**src/rtl/instr_fetch_stage.sv**
```systemverilog
`timescale 1ns / 1ps
// -----------------------------------------------------------------------------
// instr_fetch_stage
// Instruction fetch stage that sits directly after the program counter.
// It contains a 64-entry instruction memory, which is loaded through a
// write-only download port, and an IF/ID output register. That register has
// flush and stall control and feeds the decoder.
// It also keeps a wrapping 8-bit count of accepted fetches for debug.
// -----------------------------------------------------------------------------
module instr_fetch_stage #(
    parameter int             IW       = 16,
    parameter int             AW       = 6,
    parameter int             DEPTH    = 64,
    parameter logic [IW-1:0]  NOP_WORD = '0
) (
    input  logic          CLK,
    input  logic          RST,
    input  logic [AW-1:0] PC_ADDR,
    input  logic          LOAD_EN,
    input  logic [AW-1:0] LOAD_ADDR,
    input  logic [IW-1:0] LOAD_DATA,
    input  logic          STALL,
    input  logic          FLUSH,
    output logic [IW-1:0] INSTR,
    output logic [AW-1:0] INSTR_ADDR,
    output logic          INSTR_VALID,
    output logic [7:0]    FETCH_CNT
);

    // Instruction storage and the IF/ID register.
    logic [IW-1:0] r_mem [DEPTH];
    logic [IW-1:0] r_instr;
    logic [AW-1:0] r_instr_addr;
    logic          r_instr_valid;
    logic [7:0]    r_fetch_cnt;

    logic          w_bypass;
    logic [IW-1:0] w_rd_data;

    // Read path. A download that hits the address being fetched forwards its
    // data, so the stage never returns the stale word.
    always_comb begin
        // NOTE: give every always_comb output a default before any branch, so that no latch is inferred.
        w_bypass  = LOAD_EN && (LOAD_ADDR == PC_ADDR);
        w_rd_data = r_mem[PC_ADDR];
        if (w_bypass) begin
            w_rd_data = LOAD_DATA;
        end
    end

    // Program download port. It ignores stall and flush.
    always_ff @(posedge CLK) begin
        // NOTE: the memory array has no reset on purpose. The program must survive a reset, and leaving out the reset lets the array map onto RAM.
        if (LOAD_EN) begin
            r_mem[LOAD_ADDR] <= LOAD_DATA;
        end
    end

    // IF/ID register. Priority is flush, then stall, then a normal fetch.
    always_ff @(posedge CLK or negedge RST) begin
        // NOTE: sequential state uses non-blocking assignments only, so every register samples the values from before the edge.
        if (!RST) begin
            r_instr       <= NOP_WORD;
            r_instr_addr  <= '0;
            r_instr_valid <= 1'b0;
            r_fetch_cnt   <= 8'd0;
        end else if (FLUSH) begin
            r_instr       <= NOP_WORD;
            r_instr_addr  <= PC_ADDR;
            r_instr_valid <= 1'b0;
        end else if (!STALL) begin
            r_instr       <= w_rd_data;
            r_instr_addr  <= PC_ADDR;
            r_instr_valid <= 1'b1;
            r_fetch_cnt   <= r_fetch_cnt + 8'd1;
        end
    end

    // Every output comes straight from a register, so no input reaches an output combinationally.
    assign INSTR       = r_instr;
    assign INSTR_ADDR  = r_instr_addr;
    assign INSTR_VALID = r_instr_valid;
    assign FETCH_CNT   = r_fetch_cnt;

endmodule

```
**config.mk**
```make
export PLATFORM = asap7
export DESIGN_NAME = instr_fetch_stage
export DESIGN_NICKNAME = d
export VERILOG_FILES = /design/src/rtl/instr_fetch_stage.sv
export SDC_FILE = /design/constraint.sdc
export NUM_CORES = 1
export LEC_CHECK = 0
export BUFFER_PORTS_ARGS = -buffer_cell BUFx2_ASAP7_75t_R
export CAP_MARGIN = 10
export CORE_MARGIN = 1
export CORE_UTILIZATION = 38
export CORNER = TC
export DETAILED_ROUTE_END_ITERATION = 8
export GPL_TIMING_DRIVEN = 1
export SYNTH_ARGS = -nofsm -noshare
export SYNTH_HDL_FRONTEND = slang
export SYNTH_SLANG_ARGS = --single-unit
export TNS_END_PERCENT = 20
```
**constraint.sdc**
```tcl
# times in ps, capacitances in fF
create_clock -name CLK -period 400 [get_ports CLK]
set_input_delay 40 -clock CLK [delete_from_list [all_inputs] [get_ports CLK]]
set_output_delay 40 -clock CLK [all_outputs]
set_load 5 [all_outputs]
```
# Yosys cells after proc, flatten, opt, wreduce, memory -nomap -nowiden
# Memory sizes are Yosys's and may differ from the RTL's.
# Index checks and enable logic that the tools add are counted.
# W data, S select, Z words.
dict set report classes {
  add_sub_neg 1
  n_eq_ne 2
  mux 9
  bitwise 2
  n_reduce_logical 2
}
# cell count
set op_table {}
lappend op_table {{$mux W16} 3}
lappend op_table {{$mux W6} 2}
lappend op_table {{$add A8 B1 Y8 const B} 1}
lappend op_table {{$eq A6 B6 Y1} 1}
lappend op_table {{$mux W1} 4}
lappend op_table {{$ne A2 B1 Y1 const B} 1}
lappend op_table {{$not A1 Y1} 2}
lappend op_table {{$reduce_and A2 Y1} 1}
lappend op_table {{$logic_and A1 B1 Y1} 1}
dict set report totals {
  reg_bits 31
  ramBits 1024
  out_inout_bits 31
  elab_cells 21
  memories 1
}
# memory depth width rd rd_clocked_by_memory_dff wr line
set mem_list {}
lappend mem_list {r_mem 64 16 1 0 1 31} ;# logic [IW-1:0] r_mem [DEPTH];

# Logic depth before layout (Yosys ltp)
dict set report logic_depth {
  depth_word 5
  depth_mapped 11
  depth_no_buf 7
}

# Worst setup path before layout
# No wires, ideal clock.
dict set report synth_path {
  path_kind {input-to-reg}
  start {input port PC_ADDR[0]}
  end {register r_instr[13] (netlist: INSTR[13])}
  setup_time_ps 18.8
  t_arrival_ps 279.2
  setup_slack_ps 102.0
  stages 11
  path_cell_list {BUFx6f BUFx12f BUFx12f BUFx6f BUFx2 AND2x2 AO21x1 AO21x1 OAI21x1 AND4x1 OR3x1}
}
dict set report synth_between {
  elab_chain_len 5
  elab_cells_between_ends 6
  cone_classes {eq/ne: 1; mux: 3; reduce/logical: 1; memory: 1}
}
# item line
set synth_rtl {}
lappend synth_rtl {{from (decl)} 18} ;# input logic [AW-1:0] PC_ADDR,
lappend synth_rtl {{parallel branches: the longest is 2 deep, another holds $mem_v2 Z64 W16} -}
lappend synth_rtl {{$mux W16 *} 46} ;# if (w_bypass) begin
lappend synth_rtl {{$mux W16 *} 71} ;# end else if (!STALL) begin
lappend synth_rtl {{$mux W16 *} 67} ;# end else if (FLUSH) begin
lappend synth_rtl {{to (signal assigned)} 72} ;# r_instr <= w_rd_data;
lappend synth_rtl {{to (decl)} 32} ;# logic [IW-1:0] r_instr;
# Every way passes the cells marked *. The select of a mux whose other input is x is not followed.
# A chain may end at the register's enable or synchronous reset.

# Worst setup path in the final report
dict set report layout_path {
  start {input port PC_ADDR[1]}
  end {register r_instr[9] (netlist: INSTR[9])}
}
# The elaborated chain is that of the path after synthesis.

==> metrics.yaml <==
yosysUniqueCellTypes: 39
fmax_mhz: 3300
portBuffers: 63
regArea_um2: 310
insertedDiodeCount: 0
drc: 0
peakVddDrop_mv: 8.92
max_slew_margin_pct: 17.9
ant_nets: 0
syn2layout_area_growth_pct: 5.56
critical_path_peak_fanout: 90
required_ps: 469
overflow: 0
clockBufferDepth: 3
drt-wirelength-per-cell_um: 3.00
dp.cells: 5720
async_flop_share_pct: 2.94
ios: 64
ys_seq_area_share_pct: 44.3
start_util_pct: 38.3
final.period_utilization_pct: 75.8
root_buffer: "BUFx16f"
cts_tree: "built"
h-tree-depth: 2
power_switching_mw: 2.42
synth-compound-area-share_pct: 22.5
r2r-start: "r_mem[21][4]"
die_w_um: 45.0
yosys_warnings: 1
syn_avg_cell_area_um2: 0.127
synth-main-ff-cell: "DFFHQNx1"
die_h_um: 45.0
crit_start: "PC_ADDR[1]"
synthSimpleGateAreaFrac_pct: 24.9
drtIter0Drc: 1083
intPower_mw: 6.93
clk_latency_ps: 98
path_cells: "BUFx5 -> BUFx10 -> OR2x2 -> OA211x2 -> AOI211x1 -> OR3x1 -> AO21x1 -> AND4x1 -> OR3x1"
synth_cells: 5516
core-area_um2: 1830
clkSinkCount: 1055
routed_wl_mm: 17.6
grt_max_degree: 91
syn_area_um2: 701
first_global_vias: 40200
cts_buffers: 57
critPathArrivalTime_ps: 372
final_cell_mix: "1,080 x AO21x1, 1,050 x NOR2x1, 1,024 x DFFHQNx1"
crit_type: "primary input to flip-flop"
status: "complete, no violations"
combPwrFrac_pct: 19.9
rsz0062_at_grt: "false"
viasPerCell: 8.17
hold_viol_final: 0
maxCapViolations: 0
synth_top_area_share_pct: 42.6
synth_comb_area_leader: "simple AND/OR/NAND/NOR gates"
powerDensity_nw_per_um2: 12600
cellLeakagePower_nw: 609
dr.pass1.iters: 4
max_stage_delay_ps: 53
start_kind: "primary input"
die-area_um2: 2020
track_usage_pct: 10.1
fin_cells: 5848
placementRows: 158
ys_ff_latch: 1055
drive_gt1_share_pct: 18.3
vias: 47800
routabilityCongestion: 0.582
hold_class: "primary input to asynchronous set/reset pin"
nFillCells: 8542
sw_frac_of_total_pct: 25.9
endpoint_kind: "flip-flop"
tns_ps: 0
setup_viol: 0
slowest_stage: "OR2x2"
crit_top_cell: "OR3x1"
nNetsFinal: 5437
grt_pass1_wl_mm: 25.1
clkPwrFrac_pct: 30.6
yosys.area_share.adder_pct: 0
final_common_cell: "AO21x1"
fin_crit_ps: 303
multi_input_area_um2: 335
p_seq_share_pct: 49.6
clk_pin_slew_ps: 18
synth_area_leaders: "DFFHQNx1 43%, AO21x1 13%, NOR2x1 13%"
hpwl_mm: 11.4
fin_skew_ps: 12.4
worst_pin_slew_ps: 263
synth_xor_area_share_pct: 0.297
maxSlewViolCount: 0
synth_top_cell_by_area: "DFFHQNx1"
[stage by stage]
step           utilization, %  instance area (um^2)  hold WS [ps]  power [mW]  setup slack, ps
3_5_place_dp             38.6                   706          57.7        6.57             14.0
2_1_floorplan               -                   702          18.8        6.34              102
6_report                 40.5                   740          12.3        9.36             96.9
4_1_cts                  40.5                   740         0.454        9.37              114
5_1_grt                  40.5                   740          8.54        9.58              103
3_3_place_gp             38.6                   706          57.5        6.57             13.1
[flip-flops by register name, indices dropped and copies added, names as in the netlist]
register,cells
FETCH_CNT,8
INSTR,16
r_mem,1024
INSTR_ADDR,6
INSTR_VALID,1
[critical path: cells and delay by family]
kind	cells	cell delay [ps]
AO/OA/AOI/OAI	3	72
buffers and inverters	2	65
AND/OR/NAND/NOR	4	137
[per-layer routing]
layer / vias to the layer above / track usage (%) / wire length [um] / share of wire [%]
M1: 18000 / - / - / -
M2: 27100 / 26.0 / 7460 / 42
M3: 2517 / 19.8 / 8120 / 46
M4: 181 / 2.06 / 1680 / 9.6
M5: 4 / 1.28 / 299 / 1.7
M6: 0 / 0 / 2 / 0.011
M7: - / 0 / 0 / 0
[repair_timing]
item                                    4_1_cts  5_1_grt
endpoints found under the hold margin       103        0
hold buffers                                 21        0
setup buffers                                 0        0
gates resized for setup                       0        0
endpoints found under the setup margin        0        0
[path summary, 6_finish.rpt]
kind                       depth (start not counted)             to  slack, ps
max reg2reg                                        7       INSTR[4]        112
min                                                4   FETCH_CNT[3]         12
max                                                9       INSTR[9]         97
max in group asynchronous                          4       INSTR[9]        322
min reg2reg                                        2  r_mem[18][13]         71
min in group CLK                                   2  r_mem[62][15]         16
[cells by family after synthesis]
family,count (synthesis)
flops,1055
buf+inv,887
xor+xnor,13
compound gates,1586
other cells,1
simple gates,1974
[cell type report]
cell class / instances / area share [%]
Clock buffer: 92 / 4.18
Tie cell: 31 / 0.183
Inverter: 375 / 2.24
Clock inverter: 15 / 0.169
Multi-Input combinational cell: 3573 / 45.2
Timing Repair Buffer: 311 / 4.52
Sequential cell: 1055 / 41.9
Tap cell: 396 / 1.56
[cells in the mapped netlist, types with 3 or more instances]
cell	count
OA21x2	11
XOR2x2	6
OA22x2	15
AOI211x1	20
OR3x1	62
NOR2x1	1050
AND2x2	74
NAND2x1	602
OAI21x1	5
INVx1	372
AO21x1	1080
DFFHQNx1	1024
AO221x1	6
DFFASRHQNx1	31
AO33x2	65
XNOR2x2	7
BUFx2	450
AO32x1	12
BUFx4f	10
AND3x1	26
OR4x1	97
BUFx12f	3
OA211x2	362
AND4x1	31
BUFx6f	10
OR2x2	27
BUFx3	39
[power by group through the flow]
| stage | Sequential (mW) | Clock [mW] | Combinational, mW |
|---|---|---|---|
| floorplan | 4.69 | 0 | 1.65 |
| global placement | 4.74 | 0 | 1.83 |
| detailed placement | 4.73 | 0 | 1.84 |
| CTS | 4.64 | 2.88 | 1.85 |
| global route | 4.67 | 2.96 | 1.95 |
| finish | 4.64 | 2.86 | 1.86 |
Power figures use the tool's default switching activity.
